$ cat src/rtl/month_sequencer.sv
// rtl/month_sequencer.sv - calendar day/month/year sequencer driving a one-hot month decoder
module month_sequencer #(
  parameter int YEAR_MAX = 99,
  parameter bit LEAP_EN  = 1'b1
) (
  input  logic        i_clk,
  input  logic        i_rst,
  input  logic        i_tick,
  input  logic        i_load,
  input  logic [3:0]  i_load_month,
  input  logic [4:0]  i_load_day,
  input  logic [6:0]  i_load_year,
  output logic [11:0] o_month_oh,
  output logic [3:0]  o_month_idx,
  output logic [4:0]  o_day,
  output logic [6:0]  o_year,
  output logic        o_eom,
  output logic        o_eoy,
  output logic        o_load_err
);

  localparam logic [6:0] LP_YEAR_MAX = 7'(YEAR_MAX);

  logic [11:0] r_month_oh;
  logic [3:0]  r_month_idx;
  logic [4:0]  r_day;
  logic [6:0]  r_year;
  logic        r_eom;
  logic        r_eoy;
  logic        r_load_err;

  logic [4:0]  w_len_cur;
  logic [4:0]  w_len_load;
  logic        w_load_ok;

  // Days in month m of year y; an out-of-range month yields 0 so any day is rejected.
  function automatic logic [4:0] month_len(input logic [3:0] m, input logic [6:0] y);
    logic [4:0] len;
    case (m)
      4'd0, 4'd2, 4'd4, 4'd6, 4'd7, 4'd9, 4'd11: len = 5'd31;
      4'd3, 4'd5, 4'd8, 4'd10:                   len = 5'd30;
      4'd1:    len = (LEAP_EN && (y[1:0] == 2'b00)) ? 5'd29 : 5'd28;
      default: len = 5'd0;
    endcase
    return len;
  endfunction

  // Month lengths for the running date and for the candidate load, plus load validity.
  always_comb begin
    w_len_cur  = month_len(r_month_idx, r_year);
    w_len_load = month_len(i_load_month, i_load_year);
    w_load_ok  = (i_load_month <= 4'd11) && (i_load_day != 5'd0) &&
                 (i_load_day <= w_len_load) && (i_load_year <= LP_YEAR_MAX);
  end

  // Date state and pulse outputs; priority is reset, then load, then tick.
  always_ff @(posedge i_clk) begin
    if (i_rst) begin
      r_month_oh  <= 12'h001;
      r_month_idx <= 4'd0;
      r_day       <= 5'd1;
      r_year      <= 7'd0;
      r_eom       <= 1'b0;
      r_eoy       <= 1'b0;
      r_load_err  <= 1'b0;
    end else begin
      r_eom      <= 1'b0;
      r_eoy      <= 1'b0;
      r_load_err <= 1'b0;
      if (i_load) begin
        if (w_load_ok) begin
          r_month_idx <= i_load_month;
          r_month_oh  <= 12'h001 << i_load_month;
          r_day       <= i_load_day;
          r_year      <= i_load_year;
        end else begin
          r_load_err <= 1'b1;
        end
      end else if (i_tick) begin
        if (r_day < w_len_cur) begin
          r_day <= r_day + 5'd1;
        end else begin
          r_day      <= 5'd1;
          r_eom      <= 1'b1;
          // Rotation also covers Dec -> Jan since bit 11 wraps to bit 0.
          r_month_oh <= {r_month_oh[10:0], r_month_oh[11]};
          if (r_month_idx == 4'd11) begin
            r_month_idx <= 4'd0;
            r_eoy       <= 1'b1;
            r_year      <= (r_year == LP_YEAR_MAX) ? 7'd0 : r_year + 7'd1;
          end else begin
            r_month_idx <= r_month_idx + 4'd1;
          end
        end
      end
    end
  end

  assign o_month_oh  = r_month_oh;
  assign o_month_idx = r_month_idx;
  assign o_day       = r_day;
  assign o_year      = r_year;
  assign o_eom       = r_eom;
  assign o_eoy       = r_eoy;
  assign o_load_err  = r_load_err;

endmodule
$ cat config.mk
export PLATFORM = asap7
export DESIGN_NAME = month_sequencer
export DESIGN_NICKNAME = d
export VERILOG_FILES = /design/src/rtl/month_sequencer.sv
export SDC_FILE = /design/constraint.sdc
export NUM_CORES = 1
export LEC_CHECK = 0
export BUFFER_PORTS_ARGS = -buffer_cell BUFx2_ASAP7_75t_R
export CAP_MARGIN = 0
export CORE_UTILIZATION = 30
export CORNER = TC
export CTS_CLUSTER_SIZE = 24
export DETAILED_ROUTE_END_ITERATION = 10
export GPL_ROUTABILITY_DRIVEN = 0
export MAX_ROUTING_LAYER = M5
export PLACE_DENSITY = 0.62
export SYNTH_ARGS = -nofsm -noshare
export SYNTH_HDL_FRONTEND = slang
export SYNTH_SLANG_ARGS = --single-unit
$ cat constraint.sdc
# times in ps, capacitances in fF
create_clock -name i_clk -period 290 [get_ports i_clk]
set_clock_uncertainty 5 [all_clocks]
set_input_delay 58 -clock i_clk [delete_from_list [all_inputs] [get_ports i_clk]]
set_output_delay 58 -clock i_clk [all_outputs]
set_load 3 [all_outputs]
-- After elaboration in Yosys (flattened, before gate mapping)
Index checks and enable logic that the tools add are counted.
- shift-type cells: 1
- bitwise logic cells: 2
- muxes and demuxes: 26
- eq/ne operators: 25
- reductions and logical operators: 20
- add/sub/neg operators: 3
- $lt $le $gt $ge: 4
- operators by type and width (kind ; count):
    2-to-1 mux 12 bit ; 4
    2-to-1 mux 7 bit ; 6
    equality test 4 x 3 -> 1 bit, second input constant ; 8
    equality test 4 bit, second input constant ; 8
    one-hot mux 5 bit (3 select lines) ; 2
    2-to-1 mux 4 bit ; 5
    2-to-1 mux 5 bit ; 4
    equality test 4 x 2 -> 1 bit, second input constant ; 4
    OR reduction 7 bit ; 2
    OR reduction 4 bit ; 3
    left shift 1 x 4 -> 12 bit, first input constant ; 1
    equality test 4 x 1 -> 1 bit, second input constant ; 2
    logical NOT 4 bit ; 2
    adder 7 x 1 -> 7 bit, second input constant ; 1
    equality test 7 bit, second input constant ; 1
    <= comparator 7 bit, second input constant ; 1
    adder 5 x 1 -> 5 bit, second input constant ; 1
    <= comparator 5 bit ; 1
    < comparator 5 bit ; 1
    2-to-1 mux 1 bit ; 5
    nonzero test 5 bit ; 1
    adder 4 x 1 -> 4 bit, second input constant ; 1
    <= comparator 4 bit, second input constant ; 1
    logical NOT 2 bit ; 2
    10 further kinds ; 14
- output and inout bits: 31
- input port bits: 20
- logic and storage cells: 88
- register bits: 31

-- Longest topological paths before layout
Gate-level depths: netlist (run 1).
- depth in word-level cells: 8
- depth in mapped cells: 9

-- Least setup slack after synthesis (run 1)
OpenSTA, ideal clock, no wires.
- path kind: input -> register
- start: in i_load_year[2]
- end: reg r_month_oh[0], in the netlist o_month_oh[0]
- slack: -24.4 ps
- setup time: 19.3 ps
- required time: 265.7 ps
- arrival time: 290.1 ps
- path buffers: 2
- stages: 8
- cell sequence: OR3x1 AO32x1 OR4x1 OR3x1 BUFx6f NAND3x2 BUFx12f AO211x2
- cells in the longest elaborated chain, start to end: 4
- RTL lines (item ; line ; source):
    from (decl) ; 12 ; input logic [6:0] i_load_year,
    <= comparator 7 bit ; 53 ; (i_load_day <= w_len_load) && (i_load_year <= LP_YEAR_MAX);
    logical AND 1 bit ; 53 ;
    inequality test 2 x 1 -> 1 bit (no line) ; n/a ;
    AND reduction 3 bit (no line) ; n/a ;
    to (signal assigned) ; 73 ; r_month_oh <= 12'h001 << i_load_month;
    to (signal assigned) ; 86 ; r_month_oh <= {r_month_oh[10:0], r_month_oh[11]};
    to (decl) ; 24 ; logic [11:0] r_month_oh;
Every way passes these cells.
A chain may end at the register's enable or synchronous reset.

-- Worst setup path after layout (run 1)
- start: in i_load_day[1]
- end: reg r_month_oh[8], in the netlist o_month_oh[8]
- cells in the longest elaborated chain, start to end: 6
- elaborated cells between the ends (all ways): 7
- RTL lines (item ; line ; source):
    from (decl) ; 11 ; input logic [4:0] i_load_day,
    branches (longest 2 deep; another with <= comparator 5 bit) ; n/a ;
    logical AND 1 bit (*) ; 52 ; w_load_ok = (i_load_month <= 4'd11) && (i_load_day != 5'd0) &&
    logical AND 1 bit (*) ; 53 ;
    inequality test 2 x 1 -> 1 bit (no line) (*) ; n/a ;
    AND reduction 3 bit (no line) (*) ; n/a ;
Mark *: on every way between the ends.

==> reports/qor.csv, run 1 <==
stage;metric;value;unit
worst_setup_path;slowest_stage_cell_crit_path;OR3x1_ASAP7_75t_R;
global_routing;grt-busiest-layer;M2;
power;power_leakage;35.96;nW
synthesis;synth.cell_area;33.01;µm²
sta;report.final.setup_viol;0;
synthesis;syn-instance-count;271;
drt;wire_per_inst;1.955;µm
flow_run;cap_viol_max_count;0;
die;coreArea;106.9;µm²
worst_setup_path;required_worst_endpoint;320;ps
drt;vias;2857;
global_routing;grt_pass1_vias;2731;
drt;route.detailed.drc;0;
cts;cts.sink_count;31;
die;die_h;12.49;µm
die;core.rowCount;38;
drt;drt-total-wl;823;µm
global_routing;grt_max_degree;28;
drt;antenna_left;0;
power;power-per-cell-area;8468;nW/µm²
worst_setup_path;startpoint_type;primary input;
die;die_width;12.49;µm
synthesis;synth_nets;291;
cts;worst_skew_pair.late_latency;52;ps
hold_path;min_delay_path_depth;2;
sta;fmax;3538;MHz
synthesis;post_synth.cell_area_avg;0.1218;µm²
die;dieArea;156.0;µm²
cts;ctsRootBufferMaster;BUFx2_ASAP7_75t_R;
sta;final_layout_worst_hold_slack;30.57;ps
cts;cts_inserted_buffers;5;
global_routing;global_route.usage.m4;1.937;%
final_layout;drive_gt1_share;44.64;%
worst_setup_path;crit_chain;BUFx2 -> AND2x2 -> AND5x1 -> OR4x1 -> OR3x1 -> BUFx6f -> BUFx3 -> AND4x1 -> AOI211x1;
power;peak_supply_drop;2371;µV
global_routing;grt_util_all_layers;8.501;%
drt;dr.pass1.iters;2;
sta;final-hold-violation-count;0;
sta;report.final.slew_viol_count;0;
synthesis;synth.yosys.warnings;1;
place;io_buffer_count;50;
final_layout;finalNetCount;365;
drt;viasPerCell;6.786;
synthesis;seq_area_frac_synth;27.39;%
global_routing;global_route_wire_length_before_repair;1298;µm
run_status;outcome;finished clean;
synthesis;synth-async-reset-ratio;0;%
final_layout;total_inserted_antenna_cells;0;
global_routing;global_route.overflow_total;0;
synthesis;distinct_cell_type_count_of_the_synthesized_netlist;34;
worst_setup_path;timing.critical_path.buf_inv;3;
sta;period_needed;282.6;ps
drt;detail_route.iter0.violations;66;
sta;finalSetupTns;0;ps
synthesis;postSynthRegisterBits;31;
worst_setup_path;cp.arrival;312;ps
global_routing;grt_use_m2;15.50;%
final_layout;fillers;538;
synthesis;synth_ff_type;DFFHQNx1_ASAP7_75t_R;
cts;clk_path_buf_depth;2;
sta;max_slew_margin;76.81;%
worst_setup_path;critPathMaxFanout;10;
worst_setup_path;critPathCaptureType;register;
place;hpwl;639.3;µm
sta;timing.final.crit_share;97.45;%
sta;worstMarginPinSlew;74.19;ps
global_routing;m3_global_route_usage;12.35;%
hold_path;min_path_type;primary input to register;
worst_setup_path;critPathMaxStageDelay;44;ps
cts;cts_tree;done;
die;ioPinCount;51;
worst_setup_path;critical_path_class;primary input to register;
cts;htreeDepth;2;
worst_setup_path;timing.critical_path.depth;9;
worst_setup_path;r2r.worst_path.cells;7;
worst_setup_path;worst_path_dominant_cell_family;simple AND/OR/NAND/NOR gates;
final_layout;area_growth_from_synthesis_to_final_layout;25.31;%
cts;path_clk_slew;29;ps
die;initial_core_util;30.87;%
sta;rsz0062_at_grt;false;
==> placed cells by master, fill, tap and decap left out, types with 13 or more instances in the layout <==
cell and count:
DFFHQNx1_ASAP7_75t_R 31, OR3x1_ASAP7_75t_R 13, AOI211x1_ASAP7_75t_R 13, AND4x1_ASAP7_75t_R 17, INVx1_ASAP7_75t_R 33, BUFx2_ASAP7_75t_R 55
BUFx3_ASAP7_75t_R 37, AO21x1_ASAP7_75t_R 14, AO32x1_ASAP7_75t_R 14, OA21x2_ASAP7_75t_R 20
==> layout make-up <==
type	count	area [µm²]	share of cell area (%)
multi-input cells	176	19.92	48.15
clock buffers	7	0.6853	1.657
flip-flops and latches	31	9.040	21.85
repair buffers	93	7.757	18.75
inverters	38	1.750	4.230
well taps	76	2.216	5.358
==> synth_stat cells, types with 7 or more instances <==
library cell          number  share of area (%)
DFFHQNx1_ASAP7_75t_R      31                 27
NOR2x1_ASAP7_75t_R         8                2.1
NAND2x1_ASAP7_75t_R       14                3.7
OR4x1_ASAP7_75t_R          7                2.2
INVx1_ASAP7_75t_R         33                4.4
AND4x1_ASAP7_75t_R        17                5.3
OA211x2_ASAP7_75t_R        8                2.8
AND2x2_ASAP7_75t_R         9                2.4
AO32x1_ASAP7_75t_R        14                4.9
AO21x1_ASAP7_75t_R        16                4.2
BUFx2_ASAP7_75t_R         15                3.3
OR5x1_ASAP7_75t_R          9                3.2
OR3x1_ASAP7_75t_R         13                3.4
OA21x2_ASAP7_75t_R        20                6.2
AOI211x1_ASAP7_75t_R      13                6.9
==> power by group <==
group	total, W	internal, W	switching (W)
Sequential	0.000147	0.000139	0.00000824
Clock	0.0000821	0.0000382	0.0000439
Combinational	0.000121	0.0000586	0.0000625
Total	0.000350	0.000236	0.000115
==> routing by layer <==
| metal | vias to the layer above | wire length (µm) |
|---|---|---|
| M1 | 1144 | - |
| M2 | 1542 | 352 |
| M3 | 141 | 374 |
| M4 | 30 | 65 |
| M5 | 0 | 31 |
| M6 | 0 | 0 |
| M7 | - | 0 |
==> worst paths after layout <==
kind,start,endpoint,slack [ps]
setup / recovery,i_load_day[1],o_month_oh[8]$_SDFFE_PP0P_,7
hold / removal,i_rst,o_year[5]$_SDFFE_PP0P_,31
setup reg to reg,o_month_idx[2]$_SDFFE_PP0P_,o_year[2]$_SDFFE_PP0P_,9
hold reg to reg,o_year[6]$_SDFFE_PP0P_,o_year[6]$_SDFFE_PP0P_,63
==> sequential cells by signal, indices dropped and copies added, names as in the netlist <==
register     flops
o_month_oh      12
o_day            5
o_eom            1
o_month_idx      4
o_load_err       1
o_year           7
o_eoy            1
==> per-stage QoR <==
| step | instances | setup slack, ps | total power [W] | utilization (%) | instance area, µm² |
|---|---|---|---|---|---|
| finish | 421 | 7.393 | 0.0003503 | 38.68 | 41.36 |
| global route | 421 | 0.9349 | 0.0003613 | 38.68 | 41.36 |
| CTS | 419 | 2.233 | 0.0003502 | 38.51 | 41.17 |
| detailed placement | 412 | -38.74 | 0.0002723 | 37.86 | 40.49 |
| global placement | 412 | -36.77 | 0.0002713 | 37.86 | 40.49 |
| floorplan | 271 | -24.36 | 0.0002389 | - | 33.10 |
==> what timing repair did <==
action                     4_1_cts  5_1_grt
hold buffers                     0        0
gates resized for setup          0        2
setup buffers                    0        3
setup endpoints to repair        0        8
==> kinds of logic (layout without fill, tap and decap cells) <==
logic type / count (synthesis) / in the layout / share of synthesized area [%]
DFF: 31 / 31 / 27.39
buffers and inverters: 64 / 138 / 12.72
xor gates and xnor gates: 1 / 1 / 0.4859
AOI/OAI and AO/OA: 87 / 87 / 33.08
and+or+nand+nor: 88 / 88 / 26.33
==> worst register-to-register path, delay by kind of cell, from the launching register on <==
family	cells	stage delay [ps]
flip-flops	1	75
buffers and inverters	1	20
AO/OA/AOI/OAI	3	93
AND/OR/NAND/NOR	3	78
Power figures use the tool's default switching activity.
==> run 2: changes to the inputs <==
==> constraint.sdc (replaced) <==
# times in ps, capacitances in fF
create_clock -name i_clk -period 250 [get_ports i_clk]
set_clock_uncertainty 5 [all_clocks]
set_input_delay 50 -clock i_clk [delete_from_list [all_inputs] [get_ports i_clk]]
set_output_delay 50 -clock i_clk [all_outputs]
set_load 3 [all_outputs]
==> run 2 against run 1 <==
Net effect:
- the flow now finishes with violations (negative setup slack)
- via count is 2.4% higher
- combinational power is 29% higher
- utilization is 2.5 points higher
- global-route usage is 0.47 points higher
- sequential share of layout area is 1.3 points lower
- worst setup slack worse by 31 ps
- cell count is 5.0% higher
- worst hold slack worse by 14 ps
- non-clock buffer count is 20 higher
- critical path type is now register to register
- largest cell class unchanged
==> reports/qor.csv, run 2 (same netlist as run 1, synthesis figures left out) <==
stage;metric;value;unit
drt;antenna_left;0;
sta;worstMarginPinSlew;80.54;ps
worst_setup_path;critPathMaxFanout;7;
worst_setup_path;required_worst_endpoint;289;ps
global_routing;global_route_wire_length_before_repair;1370;µm
global_routing;grt_max_degree;28;
die;die_width;12.49;µm
cts;cts_inserted_buffers;5;
final_layout;leading_cell_type_in_the_layout_fill_and_taps_excluded;BUFx2_ASAP7_75t_R;
drt;wire_per_inst;1.932;µm
worst_setup_path;slowest_stage_cell_crit_path;DFFHQNx1_ASAP7_75t_R;
cts;path_clk_slew;34;ps
drt;drt-total-wl;854;µm
final_layout;drive_gt1_share;50.27;%
sta;max_slew_margin;74.83;%
drt;vias;2926;
die;dieArea;156.0;µm²
cts;clk_path_buf_depth;2;
cts;htreeDepth;2;
die;initial_core_util;30.87;%
drt;detail_route.iter0.violations;48;
sta;period_needed;273.8;ps
power;peak_supply_drop;3125;µV
worst_setup_path;cp.arrival;313;ps
hold_path;min_path_type;primary input to register;
sta;timing.final.crit_share;109.5;%
worst_setup_path;critPathMaxStageDelay;71;ps
worst_setup_path;timing.critical_path.depth;7;
sta;report.final.setup_viol;30;
global_routing;global_route.usage.m4;2.147;%
run_status;violations_in_the_final_reports;negative setup slack;
cts;ctsRootBufferMaster;BUFx2_ASAP7_75t_R;
global_routing;grt_util_all_layers;8.972;%
power;power-per-cell-area;9746;nW/µm²
sta;fmax;3652;MHz
cts;postCtsHoldBufs;0;
sta;report.final.slew_viol_count;0;
worst_setup_path;critical_path_class;register to register;
sta;finalSetupTns;-488.4;ps
final_layout;largest_reg_flops;12;
global_routing;global_route.overflow_total;0;
place;io_buffer_count;50;
final_layout;area_growth_from_synthesis_to_final_layout;33.30;%
sta;post-route-worst-setup-slack;-23.82;ps
power;power;0.0004289;W
cts;cts_tree;done;
final_layout;total_inserted_antenna_cells;0;
worst_setup_path;worst_path_dominant_cell_family;simple AND/OR/NAND/NOR gates;
global_routing;grt-busiest-layer;M2;
final_layout;stdcell_count;442;
global_routing;grt_use_m2;15.99;%
final_layout;final_design_area_no_fill;44.00;µm²
worst_setup_path;crit_chain;NAND2x1 -> OR3x1 -> AO21x1 -> AO21x2 -> BUFx6f -> AOI21x1 -> AND4x1;
sta;rsz0062_at_grt;true;
cts;cts.sink_count;31;
global_routing;m3_global_route_usage;13.34;%
place;placement.cell_area;41.99;µm²
worst_setup_path;critPathCaptureType;register;
power;power_leakage;41.11;nW
final_layout;mostFrequentLayoutCells;BUFx2_ASAP7_75t_R, BUFx3_ASAP7_75t_R, DFFHQNx1_ASAP7_75t_R;
drt;dr.pass1.iters;2;
drt;viasPerCell;6.620;
flow_run;cap_viol_max_count;0;
worst_setup_path;r2r.worst_path.cells;7;
die;ioPinCount;51;
place;dp.cells;427;
drt;route.detailed.drc;0;
global_routing;grt_pass1_vias;2909;
worst_setup_path;startpoint_type;register;
final_layout;fillers;575;
place;hpwl;640.8;µm
die;coreArea;106.9;µm²
cts;worst_skew_pair.late_latency;52;ps
run_status;outcome;finished with violations;
die;core.rowCount;38;
hold_path;min_delay_path_depth;2;
final_layout;finalNetCount;385;
worst_setup_path;timing.critical_path.buf_inv;1;
sta;final-hold-violation-count;0;
die;die_h;12.49;µm
-- run 2: cell count changes in the layout (fill, tap and decap cells not counted), moves of 2 or more --
cell	change
INVx1_ASAP7_75t_R	-4
BUFx2_ASAP7_75t_R	-2
INVx4_ASAP7_75t_R	+2
AO22x1_ASAP7_75t_R	-3
OR3x1_ASAP7_75t_R	-2
OR3x2_ASAP7_75t_R	+2
AO22x2_ASAP7_75t_R	+3
BUFx6f_ASAP7_75t_R	+9
BUFx3_ASAP7_75t_R	+13
INVx3_ASAP7_75t_R	+2
-- run 2: stage by stage --
stage	hold slack, ps	utilization, %	setup slack [ps]
after CTS	16.32	40.77	-22.36
after global routing	14.30	41.15	-31.39
final	16.40	41.15	-23.82
after global placement	62.60	39.27	-65.22
after detailed placement	62.63	39.27	-66.91
after floorplan	57.02	-	-55.33
-- run 2: final timing paths --
check,startpoint,end,slack (ps)
worst min-delay path,i_rst,o_month_oh[6]$_SDFFE_PP0P_,16
worst max register to register,o_month_idx[2]$_SDFFE_PP0P_,o_eoy$_SDFF_PP0_,-24
worst min register to register,o_year[6]$_SDFFE_PP0P_,o_year[6]$_SDFFE_PP0P_,61
worst max-delay path,o_month_idx[2]$_SDFFE_PP0P_,o_eoy$_SDFF_PP0_,-24
-- run 2: repair_timing --
item,in CTS,in global routing
setup endpoints to repair,30,33
pin swaps,11,10
resized for setup,18,9
setup buffers,3,3
gates cloned,2,0
-- run 2: layer usage --
metal,wire length (µm),up-vias
M1,-,1185
M2,349,1550
M3,401,159
M4,71,32
M5,32,0
M6,0,0
M7,0,-
-- run 2: final cells by class --
cell class | count | area, µm² | area share [%]
Tap cell | 76 | 2.216 | 5.036
Clock buffer | 7 | 0.6853 | 1.557
Timing Repair Buffer | 113 | 10.06 | 22.86
Multi-Input combinational cell | 176 | 20.05 | 45.56
Sequential cell | 31 | 9.040 | 20.54
Clock inverter | 1 | 0.07290 | 0.1657
Inverter | 38 | 1.881 | 4.274
-- run 2: where the power goes --
group          switching, W  total, W  internal, W
registers        0.00000945  0.000170     0.000161
logic             0.0000765  0.000156    0.0000799
clock network     0.0000562  0.000102    0.0000459
==> run 3: changes to the inputs <==
--- a/config.mk
+++ b/config.mk
@@ -9,6 +9,7 @@
 export CAP_MARGIN = 0
 export CORE_UTILIZATION = 30
 export CORNER = TC
+export CTS_BUF_LIST = BUFx4_ASAP7_75t_R BUFx8_ASAP7_75t_R
 export CTS_CLUSTER_SIZE = 24
 export DETAILED_ROUTE_END_ITERATION = 10
 export GPL_ROUTABILITY_DRIVEN = 0
==> run 3 against run 2 <==
Net effect:
- the flow still finishes with violations (negative setup slack)
- die area unchanged
- worst setup slack better by 1.3 ps
- combinational power about the same
- flip-flop and latch count stayed put
- routed wire length fell by 0.70%
- largest cell class unchanged
==> reports/qor.csv, run 3 (same netlist as run 1, synthesis figures left out) <==
stage;metric;value;unit
drt;vias;2899;
cts;htreeDepth;2;
drt;route.detailed.drc;0;
worst_setup_path;setup.reg_to_reg.worst_slack;-23;ps
drt;dr.pass1.iters;4;
run_status;outcome;finished with violations;
hold_path;min_path_type;primary input to register;
die;dieArea;156.0;µm²
cts;cts_tree;done;
drt;wire_per_inst;1.919;µm
global_routing;global_route.overflow_total;0;
final_layout;final_design_area_no_fill;44.05;µm²
global_routing;grt_util_all_layers;8.894;%
place;dp.cells;427;
worst_setup_path;startpoint_type;register;
global_routing;grt_max_degree;28;
final_layout;seq_area;9.040;µm²
drt;drt-total-wl;848;µm
worst_setup_path;slowest_stage_cell_crit_path;DFFHQNx1_ASAP7_75t_R;
worst_setup_path;r2r.worst_path.cells;7;
place;placement.cell_area;41.99;µm²
sta;fmax;3669;MHz
drt;antenna_left;0;
worst_setup_path;crit-reg2reg-launch;o_month_idx[2]$_SDFFE_PP0P_;
final_layout;leading_cell_type_in_the_layout_fill_and_taps_excluded;BUFx3_ASAP7_75t_R;
final_layout;finalNetCount;385;
final_layout;mostFrequentLayoutCells;BUFx3_ASAP7_75t_R, BUFx2_ASAP7_75t_R, DFFHQNx1_ASAP7_75t_R;
power;power-per-cell-area;9847;nW/µm²
final_layout;largest_reg_flops;12;
worst_setup_path;critPathMaxStageDelay;68;ps
sta;max_slew_margin;74.08;%
worst_setup_path;timing.critical_path.from;o_month_idx[2]$_SDFFE_PP0P_;
final_layout;total_inserted_antenna_cells;0;
power;peak_supply_drop;2650;µV
worst_setup_path;reg2reg_to;o_month_oh[5]$_SDFFE_PP0P_;
worst_setup_path;critPathCaptureType;register;
cts;cts.sink_count;31;
sta;timing.final.crit_share;109.0;%
power;power_leakage;41.18;nW
final_layout;multi_input_area;20.05;µm²
worst_setup_path;critPathMaxFanout;7;
global_routing;global_route_wire_length_before_repair;1355;µm
place;io_buffer_count;50;
worst_setup_path;worst_path_dominant_cell_family;compound AO/OA/AOI/OAI gates;
final_layout;finish.utilization;41.19;%
sta;rsz0062_at_grt;true;
cts;path_clk_slew;22;ps
worst_setup_path;critical_path_class;register to register;
worst_setup_path;crit_chain;NAND2x1 -> OR3x1 -> AO21x1 -> AO21x2 -> NAND3x2 -> BUFx6f -> AOI211x1;
flow_run;cap_viol_max_count;0;
run_status;violations_in_the_final_reports;negative setup slack;
drt;viasPerCell;6.559;
sta;report.final.setup_viol;30;
die;coreArea;106.9;µm²
sta;worstMarginPinSlew;82.94;ps
drt;detail_route.iter0.violations;55;
sta;report.final.slew_viol_count;0;
cts;worst_skew_pair.late_latency;55;ps
worst_setup_path;cp.arrival;317;ps
die;die_width;12.49;µm
die;initial_core_util;30.87;%
cts;clk_path_buf_depth;2;
final_layout;stdcell_count;442;
worst_setup_path;timing.critical_path.depth;7;
sta;final-hold-violation-count;0;
cts;ctsRootBufferMaster;BUFx4_ASAP7_75t_R;
worst_setup_path;required_worst_endpoint;295;ps
die;ioPinCount;51;
die;core.rowCount;38;
final_layout;area_growth_from_synthesis_to_final_layout;33.44;%
place;hpwl;640.8;µm
sta;period_needed;272.5;ps
final_layout;fillers;581;
final_layout;drive_gt1_share;50.00;%
cts;cts_inserted_buffers;5;
global_routing;grt_pass1_vias;2902;
worst_setup_path;crit_end;o_month_oh[5]$_SDFFE_PP0P_;
sta;post-route-worst-setup-slack;-22.52;ps
worst_setup_path;timing.critical_path.buf_inv;1;
die;die_h;12.49;µm
cts;postCtsHoldBufs;0;
==> run 3: cell count changes in the layout (fill, tap and decap cells not counted), sizes merged <==
cell and change:
BUF -1, INV +1
==> run 3: routing by layer <==
metal	part of all wire (%)	global-route usage (%)	vias to the layer above	routed length (µm)
M1	-	-	1185	-
M2	41	15.82	1539	346
M3	47	13.22	142	399
M4	8.1	2.147	33	69
M5	3.8	2.112	0	32
M6	0	-	0	0
M7	0	-	-	0
==> run 3: worst register-to-register path, stage delays in order, from the launching register on <==
cell and delay (ps):
DFFHQNx1_ASAP7_75t_R 68, NAND2x1_ASAP7_75t_R 17, OR3x1_ASAP7_75t_R 32, AO21x1_ASAP7_75t_R 26, AO21x2_ASAP7_75t_R 40, NAND3x2_ASAP7_75t_R 34, BUFx6f_ASAP7_75t_R 27, AOI211x1_ASAP7_75t_R 19
==> run 3: through the flow <==
step / setup slack, ps / setup TNS (ps) / hold WS [ps] / power, W
final: -22.52 / -487.5 / 16.88 / 0.0004337
after global routing: -29.08 / -643.1 / 16.51 / 0.0004487
after CTS: -20.31 / -391.4 / 17.44 / 0.0004319
after detailed placement: -66.91 / -1761 / 62.63 / 0.0003228
after global placement: -65.22 / -1725 / 62.60 / 0.0003218
after floorplan: -55.33 / -946.5 / 57.02 / 0.0002787
==> run 3: what timing repair did <==
item | 4_1_cts | 5_1_grt
setup buffers | 3 | 3
endpoints found under the setup margin | 30 | 32
pin swaps | 8 | 0
gates resized for setup | 14 | 12
cloned | 2 | 0
==> run 3: layout make-up <==
| type | instances | area share [%] |
|---|---|---|
| multi-input combinational | 176 | 45.51 |
| timing repair buffer | 113 | 22.84 |
| sequential | 31 | 20.52 |
| tap | 76 | 5.031 |
| inverter | 38 | 4.237 |
| clock buffer | 6 | 1.556 |
| clock inverter | 2 | 0.2979 |
==> run 3: how the worst min path moves through the flow <==
| stage | startpoint | endpoint | depth (start not counted) |
|---|---|---|---|
| 5_1_grt | i_rst | o_month_oh[6]$_SDFFE_PP0P_ | 2 |
| 2_1_floorplan | o_year[6]$_SDFFE_PP0P_ | o_year[6]$_SDFFE_PP0P_ | 1 |
| 3_3_place_gp | o_year[6]$_SDFFE_PP0P_ | o_year[6]$_SDFFE_PP0P_ | 1 |
| 3_5_place_dp | o_year[6]$_SDFFE_PP0P_ | o_year[6]$_SDFFE_PP0P_ | 1 |
| 6_report | i_rst | o_month_oh[6]$_SDFFE_PP0P_ | 2 |
| 4_1_cts | i_rst | o_month_oh[6]$_SDFFE_PP0P_ | 2 |
==> run 3: report_power, final <==
| part | total [W] | internal (W) | switching, W |
|---|---|---|---|
| combinational | 0.000156 | 0.0000796 | 0.0000761 |
| sequential | 0.000171 | 0.000161 | 0.00000944 |
| clock | 0.000107 | 0.0000521 | 0.0000552 |
